--- config.mk ---
export PLATFORM = asap7
export DESIGN_NAME = duty_meas_sched
export DESIGN_NICKNAME = d
export VERILOG_FILES = /design/src/rtl/duty_meas_sched.sv
export SDC_FILE = /design/constraint.sdc
export NUM_CORES = 1
export LEC_CHECK = 0
export BUFFER_PORTS_ARGS = -buffer_cell BUFx2_ASAP7_75t_R
export CELL_PAD_IN_SITES_DETAIL_PLACEMENT = 1
export CELL_PAD_IN_SITES_GLOBAL_PLACEMENT = 2
export CORE_ASPECT_RATIO = 0.6
export CORE_MARGIN = 0.75
export CORE_UTILIZATION = 41
export CORNER = WC
export DETAILED_ROUTE_END_ITERATION = 16
export PLACE_DENSITY = 0.84
export SYNTH_ARGS = -nofsm -noshare
export SYNTH_HDL_FRONTEND = slang
export SYNTH_SLANG_ARGS = --single-unit
--- constraint.sdc ---
# times in ps, capacitances in fF
create_clock -name clk -period 885 [get_ports clk]
set_input_delay 177 -clock clk [delete_from_list [all_inputs] [get_ports clk]]
set_output_delay 177 -clock clk [all_outputs]
set_load 1 [all_outputs]
--- src/rtl/duty_meas_sched.sv ---
// Round-robin scheduler sharing one duty finder across NUM_CH PWM inputs; each
// channel's duty (or a timeout verdict) is latched into a per-channel slot.
module duty_meas_sched #(
   parameter int NUM_CH  = 4,
   parameter int CNT_W   = 10,
   parameter int TIMEOUT = 2048
) (
   input  logic                      clk,
   input  logic                      rst_n,
   input  logic                      en_i,
   input  logic [NUM_CH-1:0]         pwm_in_i,
   output logic                      meas_pwm_o,
   input  logic                      meas_rdy_i,
   input  logic [CNT_W-1:0]          meas_duty_i,
   output logic [$clog2(NUM_CH)-1:0] cur_ch_o,
   output logic                      busy_o,
   output logic [NUM_CH*CNT_W-1:0]   duty_all_o,
   output logic [NUM_CH-1:0]         valid_o,
   output logic [NUM_CH-1:0]         stuck_o,
   output logic                      sweep_done_o
);
   localparam int CH_W  = $clog2(NUM_CH);
   localparam int TMO_W = $clog2(TIMEOUT);
   localparam logic [CH_W-1:0]  LAST_CH  = CH_W'(NUM_CH - 1);
   localparam logic [TMO_W-1:0] TMO_LAST = TMO_W'(TIMEOUT - 1);

   typedef enum logic [2:0] {
      S_IDLE   = 3'd0,
      S_SWITCH = 3'd1,
      S_ARM    = 3'd2,
      S_MEAS   = 3'd3,
      S_STORE  = 3'd4
   } state_t;

   state_t                         state_q, state_d;
   logic [CH_W-1:0]                cur_ch_q, cur_ch_d;
   logic                           sw_cnt_q, sw_cnt_d;
   logic [TMO_W-1:0]               tmo_cnt_q, tmo_cnt_d;
   logic                           first_q, first_d;
   logic [CNT_W-1:0]               cap_duty_q, cap_duty_d;
   logic                           cap_stuck_q, cap_stuck_d;
   logic [NUM_CH-1:0][CNT_W-1:0]   duty_q, duty_d;
   logic [NUM_CH-1:0]              valid_q, valid_d;
   logic [NUM_CH-1:0]              stuck_q, stuck_d;
   logic                           sweep_done_q, sweep_done_d;
   logic                           busy_q, busy_d;
   logic                           pwm_sel_s;
   logic                           tmo_hit_s;

   assign pwm_sel_s = pwm_in_i[cur_ch_q];
   assign tmo_hit_s = (tmo_cnt_q == TMO_LAST);

   // The finder only ever sees the owned channel, and only while measuring.
   assign meas_pwm_o   = (state_q == S_MEAS) & pwm_sel_s;
   assign cur_ch_o     = cur_ch_q;
   assign busy_o       = busy_q;
   assign duty_all_o   = duty_q;
   assign valid_o      = valid_q;
   assign stuck_o      = stuck_q;
   assign sweep_done_o = sweep_done_q;

   // Next-state and capture logic of the channel scheduler.
   always_comb begin
      state_d      = state_q;
      cur_ch_d     = cur_ch_q;
      sw_cnt_d     = sw_cnt_q;
      tmo_cnt_d    = tmo_cnt_q;
      first_d      = first_q;
      cap_duty_d   = cap_duty_q;
      cap_stuck_d  = cap_stuck_q;
      duty_d       = duty_q;
      valid_d      = valid_q;
      stuck_d      = stuck_q;
      sweep_done_d = 1'b0;
      unique case (state_q)
         S_IDLE: begin
            if (en_i) begin
               state_d  = S_SWITCH;
               cur_ch_d = '0;
               sw_cnt_d = 1'b0;
            end else begin
               state_d = S_IDLE;
            end
         end
         S_SWITCH: begin
            if (sw_cnt_q) begin
               state_d   = S_ARM;
               sw_cnt_d  = 1'b0;
               tmo_cnt_d = '0;
            end else begin
               sw_cnt_d = 1'b1;
            end
         end
         S_ARM: begin
            // A channel that never goes low ends here as stuck-high.
            if (tmo_hit_s) begin
               state_d     = S_STORE;
               cap_duty_d  = {CNT_W{pwm_sel_s}};
               cap_stuck_d = 1'b1;
            end else if (!pwm_sel_s) begin
               state_d   = S_MEAS;
               first_d   = 1'b1;
               tmo_cnt_d = tmo_cnt_q + TMO_W'(1);
            end else begin
               tmo_cnt_d = tmo_cnt_q + TMO_W'(1);
            end
         end
         S_MEAS: begin
            first_d = 1'b0;
            // A finder capture beats a simultaneous timeout.
            if (meas_rdy_i && !first_q) begin
               state_d     = S_STORE;
               cap_duty_d  = meas_duty_i;
               cap_stuck_d = 1'b0;
            end else if (tmo_hit_s) begin
               state_d     = S_STORE;
               cap_duty_d  = {CNT_W{pwm_sel_s}};
               cap_stuck_d = 1'b1;
            end else begin
               tmo_cnt_d = tmo_cnt_q + TMO_W'(1);
            end
         end
         S_STORE: begin
            duty_d[cur_ch_q]  = cap_duty_q;
            valid_d[cur_ch_q] = 1'b1;
            stuck_d[cur_ch_q] = cap_stuck_q;
            sw_cnt_d          = 1'b0;
            if (cur_ch_q == LAST_CH) begin
               sweep_done_d = 1'b1;
               cur_ch_d     = '0;
               state_d      = en_i ? S_SWITCH : S_IDLE;
            end else begin
               cur_ch_d = cur_ch_q + CH_W'(1);
               state_d  = S_SWITCH;
            end
         end
         default: begin
            state_d = S_IDLE;
         end
      endcase
      busy_d = (state_d != S_IDLE);
   end

   // State and result registers; reset discards any measurement in flight.
   always_ff @(posedge clk or negedge rst_n) begin
      if (!rst_n) begin
         state_q      <= S_IDLE;
         cur_ch_q     <= '0;
         sw_cnt_q     <= 1'b0;
         tmo_cnt_q    <= '0;
         first_q      <= 1'b0;
         cap_duty_q   <= '0;
         cap_stuck_q  <= 1'b0;
         duty_q       <= '0;
         valid_q      <= '0;
         stuck_q      <= '0;
         sweep_done_q <= 1'b0;
         busy_q       <= 1'b0;
      end else begin
         state_q      <= state_d;
         cur_ch_q     <= cur_ch_d;
         sw_cnt_q     <= sw_cnt_d;
         tmo_cnt_q    <= tmo_cnt_d;
         first_q      <= first_d;
         cap_duty_q   <= cap_duty_d;
         cap_stuck_q  <= cap_stuck_d;
         duty_q       <= duty_d;
         valid_q      <= valid_d;
         stuck_q      <= stuck_d;
         sweep_done_q <= sweep_done_d;
         busy_q       <= busy_d;
      end
   end

endmodule

**After elaboration in Yosys (flattened, before gate mapping)**

Cells that the tools add are included.

- Flip-flop bits (word level): 79
- Input port bits: 18
- Logic and storage cells: 82
- Output and inout bits: 53

- Muxes and demuxes: 37
- $lt $le $gt $ge: 2
- Reductions and logical operators: 13
- $add $sub $neg: 2
- Bitwise operators: 2
- Equality and inequality tests: 11

Operator list:

| operator | number |
|---|---|
| $bwmux 40 | 1 |
| $mux 11 | 3 |
| $pmux 11 s3 | 1 |
| $mux 10 | 3 |
| $demux 10 s2 | 1 |
| $pmux 10 s2 | 1 |
| $mux 3 | 6 |
| $pmux 3 s5 | 1 |
| $add 11x1->11 const B | 1 |
| $eq 11x11->1 const B | 1 |
| $mux 1 | 11 |
| $ne 2x2->1 const B | 5 |
| $reduce_bool 3->1 | 3 |
| $eq 3x2->1 const B | 2 |
| $reduce_and 3->1 | 2 |
| $bwmux 4 | 1 |
| $mux 2 | 2 |
| $or 4x4->4 | 1 |
| $pmux 1 s2 | 2 |
| $pmux 2 s2 | 1 |
| $reduce_and 2->1 | 2 |
| $reduce_bool 2->1 | 2 |
| $eq 3x1->1 const B | 1 |
| $eq 3x3->1 const B | 1 |
| 11 further kinds | 12 |

**Longest topological paths before layout**

Gate-level depths: netlist of the first run.

- Depth in word-level cells: 6
- Gate-level depth with buffers: 7
- Mapped depth without buffers: 5

**Worst setup path after synthesis of the first run**

Ideal clock, no wire load.

- Kind: input to output
- From: input port pwm_in_i[1]
- To: output port meas_pwm_o
- Data required time: 708.0 ps
- Data arrival time: 314.5 ps
- Stages on the path: 4
- Setup slack: 393.5 ps
- Buffers on the path: 0
- Path through: NAND2x1 OA211x2 OR4x1 INVx1

- Word-level cells in the longest chain between the ends: 3

Ends and longest elaborated chain:

| element | line | RTL |
|---|---|---|
| from (decl) | 11 | `input logic [NUM_CH-1:0] pwm_in_i,` |
| $bmux 1 s2 | 50 | `assign pwm_sel_s = pwm_in_i[cur_ch_q];` |
| $mux 1 (implied by the code) | 50 |  |
| $and 1x1->1 | 54 | `assign meas_pwm_o = (state_q == S_MEAS) & pwm_sel_s;` |
| to (decl) | 12 | `output logic meas_pwm_o,` |

No other way between the ends. The select of a mux whose other input is x is not followed.

**Worst setup path in the final report of the first run**

- From: register cur_ch_q[0] (netlist: cur_ch_o[0])
- To: output port meas_pwm_o

- Word-level cells in the longest chain between the ends: 3

Ends and longest elaborated chain:

| element | line | RTL |
|---|---|---|
| from (decl) | 36 | `logic [CH_W-1:0] cur_ch_q, cur_ch_d;` |
| from (signal assigned) | 161 | `cur_ch_q <= cur_ch_d;` |
| $bmux 1 s2 | 50 |  |
| $mux 1 (implied by the code) | 50 |  |
| $and 1x1->1 | 54 |  |

No other way between the ends. The select of a mux whose other input is x is not followed.

==> impl_metrics.json, run 1 <==
{
  "run_status": "complete, no violations",
  "port_buffers": 70,
  "reg2reg_slack_ps": 399,
  "cp_cell_sequence": "INVx2, OA211x2, OR4x1, INVx1, BUFx2",
  "avgRoutedWirePerCell_um": 2.01,
  "route.detailed.drc": 0,
  "n_antenna_cell": 0,
  "grt_usage_pct": 8.45,
  "pwr-share-seq_pct": 44.9,
  "grt_pass1_vias": 3582,
  "wirelength_um": 1190,
  "end_kind": "output port",
  "grt_pass1_wl_um": 1840,
  "tightest_slew_ps": 228,
  "hold_path_depth": 1,
  "netlist_area_um2": 56.1,
  "cts_sinks": 79,
  "arrival_ps": 453,
  "rsz0062_at_grt": "no",
  "vias_per_cell": 6.48,
  "hold_path.startpoint": "valid_o[0]$_DFFE_PN0P_",
  "synth_fa_ha_area_share_pct": 0,
  "path_clk_slew_ps": 40,
  "pin_count": 71,
  "cts_made_buffers": 9,
  "seq_area_frac_synth_pct": 53.4,
  "fill_cells": 948,
  "slowest_delay_ps": 139,
  "p_total_uw": 272,
  "crit_slowest_cell": "DFFASRHQNx1",
  "synth_common_cells": "79 x DFFASRHQNx1, 74 x INVx1, 51 x NAND2x1",
  "startpoint_type": "flip-flop",
  "synth_top_area_share_pct": 53.4,
  "synthSimpleGateAreaFrac_pct": 19.1,
  "hold-path-endpoint": "valid_o[0]$_DFFE_PN0P_",
  "die_w_um": 16.6,
  "grt_max_degree": 50,
  "cts_setup_buffers": 0,
  "yosysTopAreaCell": "DFFASRHQNx1",
  "wl_m3_um": 501,
  "hold_viol": 0,
  "synthArstFlopShare_pct": 100,
  "post_cts_resize_count": 0,
  "layout-drive-gt1-share_pct": 35.1,
  "synthXorXnorAreaFrac_pct": 0.858,
  "p_clk_share_pct": 20.9,
  "syn2layout_area_growth_pct": 17.4,
  "swShare_pct": 36.2,
  "vias": 3842,
  "yosys.cell_count.top_type": "DFFASRHQNx1",
  "rr_endpoint": "duty_all_o[24]$_DFFE_PN0P_",
  "combPwrFrac_pct": 34.2,
  "grt-ovfl-total": 0,
  "synth_comb_area_leader": "simple AND/OR/NAND/NOR gates",
  "synth_cell_types": 28,
  "reg2reg_from": "state_q[2]$_DFF_PN0_",
  "num_rows": 33,
  "antenna_left": 0,
  "cts_tree": "done",
  "ys.flop_type": "DFFASRHQNx1",
  "clockBufferDepth": 2,
  "dr_wl_m4_um": 100,
  "crit_fanout": 9,
  "yosys_warnings": 1,
  "synth-seq-cells": 79,
  "drv_cap": 0,
  "drt_iter0_markers": 67,
  "utilization_pct": 49.1,
  "gp_congestion": 0.541,
  "p_sw_uw": 98.6,
  "m2Wirelength_um": 555,
  "core_area_um2": 134,
  "final_nets": 540,
  "power.internal_uw": 173,
  "fin_crit_sh_pct": 71.1,
  "clock_latency_ps": 93,
  "critical_path_class": "flip-flop to output port",
  "fin_worst_skew_ps": 6.92,
  "period_needed_ps": 630,
  "finalSetupTns_ps": 0,
  "first_pass_iters": 3,
  "startpoint": "cur_ch_o[0]$_DFFE_PN0P_",
  "hpwl_um": 868,
  "ctsHtreeMaxLevel": 3,
  "powerDensity_nw_per_um2": 4140,
  "drv_slew": 0,
  "p_leak_nw": 674,
  "worst_ir_drop_vdd_uv": 1020,
  "ff2ff_path_depth": 5,
  "start_util_pct": 41.8,
  "synthTopCellsByArea": "DFFASRHQNx1 53%, OA21x2 9.1%, NAND2x1 8.0%",
  "crit_required_ps": 708,
  "synth.avg_cell_area_um2": 0.145,
  "synthCells": 387,
  "cts_root_buf": "BUFx4",
  "synth_compound_area_share_pct": 15.6,
  "die-area_um2": 175,
  "timing.fmax_ghz": 1.59,
  "slew_headroom_pct": 28.7,
  "die_y_um": 10.6,
  "hold_path.class": "flip-flop to flip-flop",
  "finalSetupViolations": 0,
  "hold_buffers": 0
}
-- through the flow --
step	cells	instance area (um2)	hold slack [ps]	worst slack, ps
final	593	65.9	80.6	255
after detailed placement	577	64.0	82.1	332
after global placement	577	64.0	81.0	331
after floorplan	465	59.5	77.6	393
after global routing	593	65.9	84.3	237
after CTS	593	65.9	82.0	253
-- worst max-delay path: cells and delay by family, from the launching register on --
kind	cells	cell delay, ps
AOI/OAI and AO/OA	1	72
buffers and inverters	3	85
DFF	1	139
and+or+nand+nor	1	61
-- logic make-up after synthesis --
| group | count (synthesis) |
|---|---|
| xor+xnor | 3 |
| other cells | 1 |
| flops | 79 |
| buf+inv | 103 |
| compound gates | 82 |
| simple gates | 119 |
-- layout make-up --
class	instances	area (um2)	area share, %
inverters	75	3.30	5.00
well taps	66	1.92	2.92
multi-input cells	204	19.9	30.3
tie cells	79	3.46	5.25
clock buffers	13	1.60	2.44
repair buffers	74	5.42	8.24
clock inverters	3	0.262	0.398
flip-flops and latches	79	29.9	45.5
-- power groups by stage --
stage	sequential [mW]	combinational, mW	clock (mW)
floorplan	0.116	0.0881	0
global placement	0.124	0.0924	0
detailed placement	0.124	0.0936	0
CTS	0.122	0.0940	0.0577
global route	0.124	0.0992	0.0597
finish	0.122	0.0932	0.0568
-- sequential cells by signal, summed over array words and instances, names as in the netlist --
name	flops
cap_stuck_q	1
valid_o	4
duty_all_o	40
tmo_cnt_q	11
sw_cnt_q	1
cap_duty_q	10
stuck_o	4
cur_ch_o	2
sweep_done_o	1
state_q	3
busy_o	1
first_q	1
-- per-layer routing --
| metal | vias up | track usage (%) | part of all wire [%] |
|---|---|---|---|
| M1 | 1401 | - | - |
| M4 | 43 | 3.06 | 8.4 |
| M6 | 0 | 0 | 0 |
| M3 | 206 | 14.2 | 42 |
| M2 | 2192 | 22.2 | 47 |
| M5 | 0 | 2.29 | 2.6 |
| M7 | - | 0 | 0 |
-- placed cells by master (no fill, tap or decap), types with 12 or more instances in the layout --
| master | netlist | layout |
|---|---|---|
| BUFx2 | 16 | 73 |
| OA21x2 | 50 | 50 |
| TIEHIx1 | 1 | 79 |
| OA211x2 | 14 | 14 |
| INVx1 | 74 | 74 |
| NAND2x1 | 51 | 51 |
| OR3x1 | 22 | 22 |
| DFFASRHQNx1 | 79 | 79 |
| OR2x2 | 12 | 12 |
-- worst max path at each step --
stage | endpoint | slack, ps | depth (start not counted)
3_3_place_gp | meas_pwm_o | 331 | 6
4_1_cts | meas_pwm_o | 253 | 5
2_1_floorplan | meas_pwm_o | 393 | 4
6_report | meas_pwm_o | 255 | 5
3_5_place_dp | meas_pwm_o | 332 | 6
5_1_grt | meas_pwm_o | 237 | 5
Note: power is estimated with default switching activity, not from simulation.
==> run 2: changes to the inputs <==
--- a/config.mk
+++ b/config.mk
@@ -10,10 +10,10 @@
 export CELL_PAD_IN_SITES_GLOBAL_PLACEMENT = 2
 export CORE_ASPECT_RATIO = 0.6
 export CORE_MARGIN = 0.75
-export CORE_UTILIZATION = 41
+export CORE_UTILIZATION = 34
 export CORNER = WC
 export DETAILED_ROUTE_END_ITERATION = 16
-export PLACE_DENSITY = 0.84
+export PLACE_DENSITY = 0.75
 export SYNTH_ARGS = -nofsm -noshare
 export SYNTH_HDL_FRONTEND = slang
 export SYNTH_SLANG_ARGS = --single-unit
==> constraint.sdc (replaced) <==
# times in ps, capacitances in fF
create_clock -name clk -period 560 [get_ports clk]
set_input_delay 112 -clock clk [delete_from_list [all_inputs] [get_ports clk]]
set_output_delay 112 -clock clk [all_outputs]
set_load 1 [all_outputs]
==> run 2 against run 1 <==
Routed wire length is 0.25% higher. Combinational power grew 60%. Worst hold slack worse by 54 ps. Sequential share of layout area is 0.38 points lower. Non-clock buffer count is 4 higher. Clock power grew 42%. Worst setup slack worse by 220 ps. Critical path depth stayed put. Largest cell class unchanged. Highest routed layer unchanged.
==> impl_metrics.json, run 2 (synthesized netlist as in run 1, its figures left out) <==
{
  "hold_buffers": 0,
  "crit_fanout": 6,
  "die_w_um": 18.1,
  "ff2ff_path_depth": 5,
  "drv_cap": 0,
  "avgRoutedWirePerCell_um": 1.98,
  "tightest_slew_ps": 162,
  "route.detailed.drc": 0,
  "cts_made_buffers": 9,
  "timing.fmax_ghz": 1.91,
  "vias_per_cell": 6.35,
  "largest_register_ffs": 40,
  "ctsHtreeMaxLevel": 3,
  "drv_slew": 0,
  "final_nets": 544,
  "arrival_ps": 410,
  "cts_tree": "done",
  "wirelength_um": 1190,
  "gp_congestion": 0.537,
  "finalSetupViolations": 0,
  "crit_required_ps": 448,
  "post_cts_resize_count": 0,
  "die-area_um2": 207,
  "syn2layout_area_growth_pct": 18.4,
  "layout-drive-gt1-share_pct": 35.6,
  "cp_cell_sequence": "INVx1, NAND2x1, OR4x1, INVx1, BUFx2",
  "dp_slack_ps": 90.4,
  "slew_headroom_pct": 49.5,
  "m2_usage_pct": 19.2,
  "fin_worst_skew_ps": 6.98,
  "drt_iter0_markers": 53,
  "fin_crit_sh_pct": 93.3,
  "finalSetupTns_ps": 0,
  "grt_pass1_vias": 3563,
  "layout.cells.most_common_list": "79 x DFFASRHQNx1, 79 x TIEHIx1, 74 x INVx1, 74 x BUFx2, 51 x NAND2x1",
  "slowest_delay_ps": 130,
  "hold_viol": 0,
  "vias": 3829,
  "num_rows": 36,
  "rr_endpoint": "duty_all_o[39]$_DFFE_PN0P_",
  "grt_pass1_wl_um": 1860,
  "antenna_left": 0,
  "grt-ovfl-total": 0,
  "rsz0062_at_grt": "no",
  "grtUsagem3_pct": 11.8,
  "core_area_um2": 161,
  "period_needed_ps": 522,
  "startpoint_type": "flip-flop",
  "run_status": "complete, no violations",
  "crit_top_cell": "INVx1",
  "start_util_pct": 34.9,
  "hold_path.class": "input port to asynchronous set/reset pin",
  "port_buffers": 70,
  "worst_ir_drop_vdd_uv": 2060,
  "reg2reg_slack_ps": 79,
  "clock_latency_ps": 94,
  "path_clk_slew_ps": 43,
  "p_leak_nw": 679,
  "pin_count": 71,
  "cts_sinks": 79,
  "clockBufferDepth": 2,
  "cts_root_buf": "BUFx4",
  "reg2reg_from": "cur_ch_o[0]$_DFFE_PN0P_",
  "top_usage_layer": "M2",
  "crit_slowest_cell": "DFFASRHQNx1",
  "first_pass_iters": 4,
  "grt_usage_pct": 7.11,
  "m4_usage_pct": 2.73,
  "die_y_um": 11.4,
  "setup_ws_ps": 37.5,
  "n_antenna_cell": 0,
  "grt_max_degree": 52,
  "critical_path_class": "flip-flop to output port",
  "hpwl_um": 887,
  "end_kind": "output port",
  "powerDensity_nw_per_um2": 6330
}
-- run 2: cell count changes in the layout (fill, tap and decap cells not counted), sizes merged --
cell and delta:
INV +3, CKINVDC +1
-- run 2: metal layers --
layer | vias to the layer above | part of all wire (%) | routed length (um)
M1 | 1409 | - | -
M6 | 0 | 0 | 0
M5 | 0 | 2.6 | 31
M7 | - | 0 | 0
M4 | 40 | 7.5 | 89
M2 | 2214 | 48 | 576
M3 | 166 | 41 | 494
-- run 2: repair_timing --
action | in CTS | in global routing
endpoints found under the setup margin | 1 | 1
pin swaps | 0 | 0
setup buffers | 1 | 2
endpoints found under the hold margin | 0 | 0
-- run 2: metrics by stage --
step | utilization, % | cell area (um2) | power [mW] | hold WS (ps) | std cells
floorplan | - | 59.5 | 0.322 | 77.6 | 465
CTS | 41.2 | 66.2 | 0.424 | 27.9 | 601
global route | 41.3 | 66.4 | 0.439 | 27.0 | 603
global placement | 40.0 | 64.3 | 0.342 | 81.1 | 584
detailed placement | 40.0 | 64.3 | 0.343 | 81.9 | 584
finish | 41.3 | 66.4 | 0.421 | 26.6 | 603
-- run 2: worst max-delay path by stage --
stage	from	end	slack, ps	depth (start not counted)
floorplan	tmo_cnt_q[0]$_DFFE_PN0P_	cap_duty_q[9]$_DFFE_PN0P_	125	6
global placement	cur_ch_o[1]$_DFFE_PN0P_	duty_all_o[37]$_DFFE_PN0P_	91	4
detailed placement	cur_ch_o[1]$_DFFE_PN0P_	duty_all_o[35]$_DFFE_PN0P_	90	4
CTS	cur_ch_o[1]$_DFFE_PN0P_	meas_pwm_o	8	5
global route	state_q[1]$_DFF_PN0_	meas_pwm_o	14	5
finish	state_q[1]$_DFF_PN0_	meas_pwm_o	38	5
-- run 2: worst max-delay path, delay by kind of cell, from the launching register on --
kind                   cells  cell delay (ps)
DFF                        1              130
and+or+nand+nor            2               95
buffers and inverters      3               91
-- run 2: power breakdown --
group | internal [mW] | leakage, nW | switching [mW]
clock network | 0.0288 | 26.3 | 0.0516
registers | 0.154 | 157 | 0.0374
logic | 0.0768 | 496 | 0.0715
total | 0.259 | 679 | 0.160
-- run 2: area by class of cell --
cell class,instances,area (um2)
Timing Repair Buffer,78,5.86
Clock buffer,9,0.919
Clock inverter,7,0.889
Sequential cell,79,29.9
Fill cell,1070,94.2
Tie cell,79,3.46
Tap cell,72,2.10
Multi-Input combinational cell,204,19.9
Inverter,75,3.30
==> run 3: changes to the inputs <==
==> config.mk (replaced) <==
export PLATFORM = asap7
export DESIGN_NAME = duty_meas_sched
export DESIGN_NICKNAME = d
export VERILOG_FILES = /design/src/rtl/duty_meas_sched.sv
export SDC_FILE = /design/constraint.sdc
export NUM_CORES = 1
export LEC_CHECK = 0
export BUFFER_PORTS_ARGS = -buffer_cell BUFx3_ASAP7_75t_R
export CELL_PAD_IN_SITES_DETAIL_PLACEMENT = 0
export CELL_PAD_IN_SITES_GLOBAL_PLACEMENT = 1
export CORE_ASPECT_RATIO = 0.6
export CORE_MARGIN = 0.75
export CORE_UTILIZATION = 46
export CORNER = WC
export DETAILED_ROUTE_END_ITERATION = 16
export PLACE_DENSITY = 0.8
export SYNTH_ARGS = -nofsm -noshare
export SYNTH_HDL_FRONTEND = slang
export SYNTH_SLANG_ARGS = --single-unit
==> constraint.sdc (replaced) <==
# times in ps, capacitances in fF
create_clock -name clk -period 510 [get_ports clk]
set_input_delay 102 -clock clk [delete_from_list [all_inputs] [get_ports clk]]
set_output_delay 102 -clock clk [all_outputs]
set_load 1 [all_outputs]
==> run 3 against run 2 <==
Register-to-register slack got worse by 36 ps. Worst setup slack got worse by 26 ps. Die area decreased by 23%.
==> impl_metrics.json, run 3 (synthesized netlist as in run 1, its figures left out) <==
{
  "dp_cells": 577,
  "die_y_um": 10.1,
  "ctsHtreeMaxLevel": 3,
  "fin_worst_skew_ps": 6.02,
  "path_clk_slew_ps": 35,
  "hold_path.class": "input port to asynchronous set/reset pin",
  "timing.fmax_ghz": 2.00,
  "cts_root_buf": "BUFx4",
  "grt_usage_pct": 9.19,
  "grt_pass1_vias": 3380,
  "cp_top_family": "flip-flops",
  "hold_buffers": 0,
  "route.detailed.drc": 0,
  "largest_register_ffs": 40,
  "crit_required_ps": 408,
  "hold_viol": 0,
  "rsz0062_at_grt": "yes",
  "cts_made_buffers": 9,
  "cts_sinks": 79,
  "wl_m3_um": 467,
  "dr.max_layer_used": "M5",
  "critical_path_class": "flip-flop to output port",
  "port_buffers": 70,
  "layout-drive-gt1-share_pct": 36.2,
  "cp_cell_sequence": "NAND2x1, OA211x2, OR4x1, INVx1, BUFx3",
  "post_cts_resize_count": 0,
  "core_area_um2": 119,
  "slew_headroom_pct": 31.9,
  "vias": 3845,
  "reg2reg_slack_ps": 43,
  "seqCellArea_um2": 29.9,
  "drt_iter0_markers": 115,
  "grt_pass1_wl_um": 1760,
  "grt_max_degree": 45,
  "n_antenna_cell": 0,
  "worst_ir_drop_vdd_uv": 1770,
  "fin_crit_sh_pct": 97.8,
  "m2Wirelength_um": 488,
  "finalSetupTns_ps": 0,
  "slowest_delay_ps": 120,
  "wirelength_um": 1140,
  "first_pass_iters": 3,
  "hpwl_um": 851,
  "tightest_slew_ps": 218,
  "fin_cells": 598,
  "reg2reg_from": "cur_ch_o[1]$_DFFE_PN0P_",
  "die-area_um2": 158,
  "antenna_left": 0,
  "crit_fanout": 6,
  "vias_per_cell": 6.43,
  "end_kind": "output port",
  "drv_slew": 0,
  "startpoint_type": "flip-flop",
  "p_leak_nw": 744,
  "period_needed_ps": 499,
  "cts_tree": "done",
  "critPathBufInv": 2,
  "clockBufferDepth": 2,
  "final_nets": 549,
  "dr_wl_m4_um": 145,
  "drv_cap": 0,
  "finalSetupViolations": 0,
  "arrival_ps": 397,
  "avgRoutedWirePerCell_um": 1.90,
  "pin_count": 71,
  "fill_cells": 665,
  "ff2ff_path_depth": 5,
  "gp_congestion": 0.542,
  "clock_latency_ps": 92,
  "multi_input_area_um2": 19.9,
  "num_rows": 31,
  "crit_slowest_cell": "DFFASRHQNx1",
  "grt-ovfl-total": 0,
  "die_w_um": 15.8,
  "powerDensity_nw_per_um2": 7140,
  "layout.cells.most_common_list": "79 x DFFASRHQNx1, 79 x TIEHIx1, 75 x BUFx3, 74 x INVx1, 51 x NAND2x1",
  "rr_endpoint": "duty_all_o[38]$_DFFE_PN0P_",
  "syn2layout_area_growth_pct": 20.0,
  "run_status": "complete, no violations",
  "start_util_pct": 47.2,
  "timing.hold.ws_ps": 33.0,
  "p_total_uw": 480
}
run 3: cell count changes in the layout (fill, tap and decap cells not counted):
cell / delta
CKINVDCx5p33: -1
INVx5: -3
INVx4: -3
BUFx3: +73
BUFx6f: -2
BUFx2: -63
BUFx10: +2
INVx3: +2
run 3: routing by layer:
metal,up-vias,track usage (%)
M1,1419,-
M2,2111,24.6
M3,272,14.7
M4,43,3.65
M5,0,2.73
M6,0,0
M7,-,0
run 3: what timing repair did:
action                     CTS  global route
setup buffers                4             1
setup endpoints to repair    1             1
pin swaps                    0             0
run 3: power by group:
group | internal (mW) | switching, mW | total (mW)
clock | 0.0433 | 0.0474 | 0.0908
sequential | 0.169 | 0.0382 | 0.208
combinational | 0.0957 | 0.0855 | 0.182
total | 0.308 | 0.171 | 0.480
run 3: how the worst max path moves through the flow:
stage | slack [ps] | from | endpoint | cells after the start
final | 11 | cur_ch_o[1]$_DFFE_PN0P_ | meas_pwm_o | 5
after global routing | -4 | cur_ch_o[1]$_DFFE_PN0P_ | meas_pwm_o | 5
after CTS | 4 | cur_ch_o[0]$_DFFE_PN0P_ | meas_pwm_o | 5
after detailed placement | 64 | cur_ch_o[1]$_DFFE_PN0P_ | duty_all_o[39]$_DFFE_PN0P_ | 4
after global placement | 73 | cur_ch_o[1]$_DFFE_PN0P_ | duty_all_o[37]$_DFFE_PN0P_ | 4
after floorplan | 75 | tmo_cnt_q[0]$_DFFE_PN0P_ | cap_duty_q[9]$_DFFE_PN0P_ | 6
run 3: worst reg2reg max path, stage delays in order, from the launching register on:
cell and delay, ps:
DFFASRHQNx1 126, BUFx2 57, OR2x2 61, OR3x1 62, INVx1 74, OA21x2 60
run 3: area by class of cell:
| type | count | area share [%] |
|---|---|---|
| multi-input combinational | 204 | 29.6 |
| tie | 79 | 5.14 |
| clock inverter | 2 | 0.217 |
| clock buffer | 14 | 2.30 |
| sequential | 79 | 44.5 |
| timing repair buffer | 83 | 10.6 |
| tap | 62 | 2.69 |
| inverter | 75 | 4.90 |
run 3: through the flow:
step / util, % / area, um2 / worst slack (ps)
2_1_floorplan: - / 59.5 / 74.7
3_3_place_gp: 54.9 / 65.2 / 73.4
3_5_place_dp: 54.9 / 65.2 / 63.8
4_1_cts: 56.5 / 67.2 / 3.85
5_1_grt: 56.6 / 67.3 / -3.95
6_report: 56.6 / 67.3 / 11.1
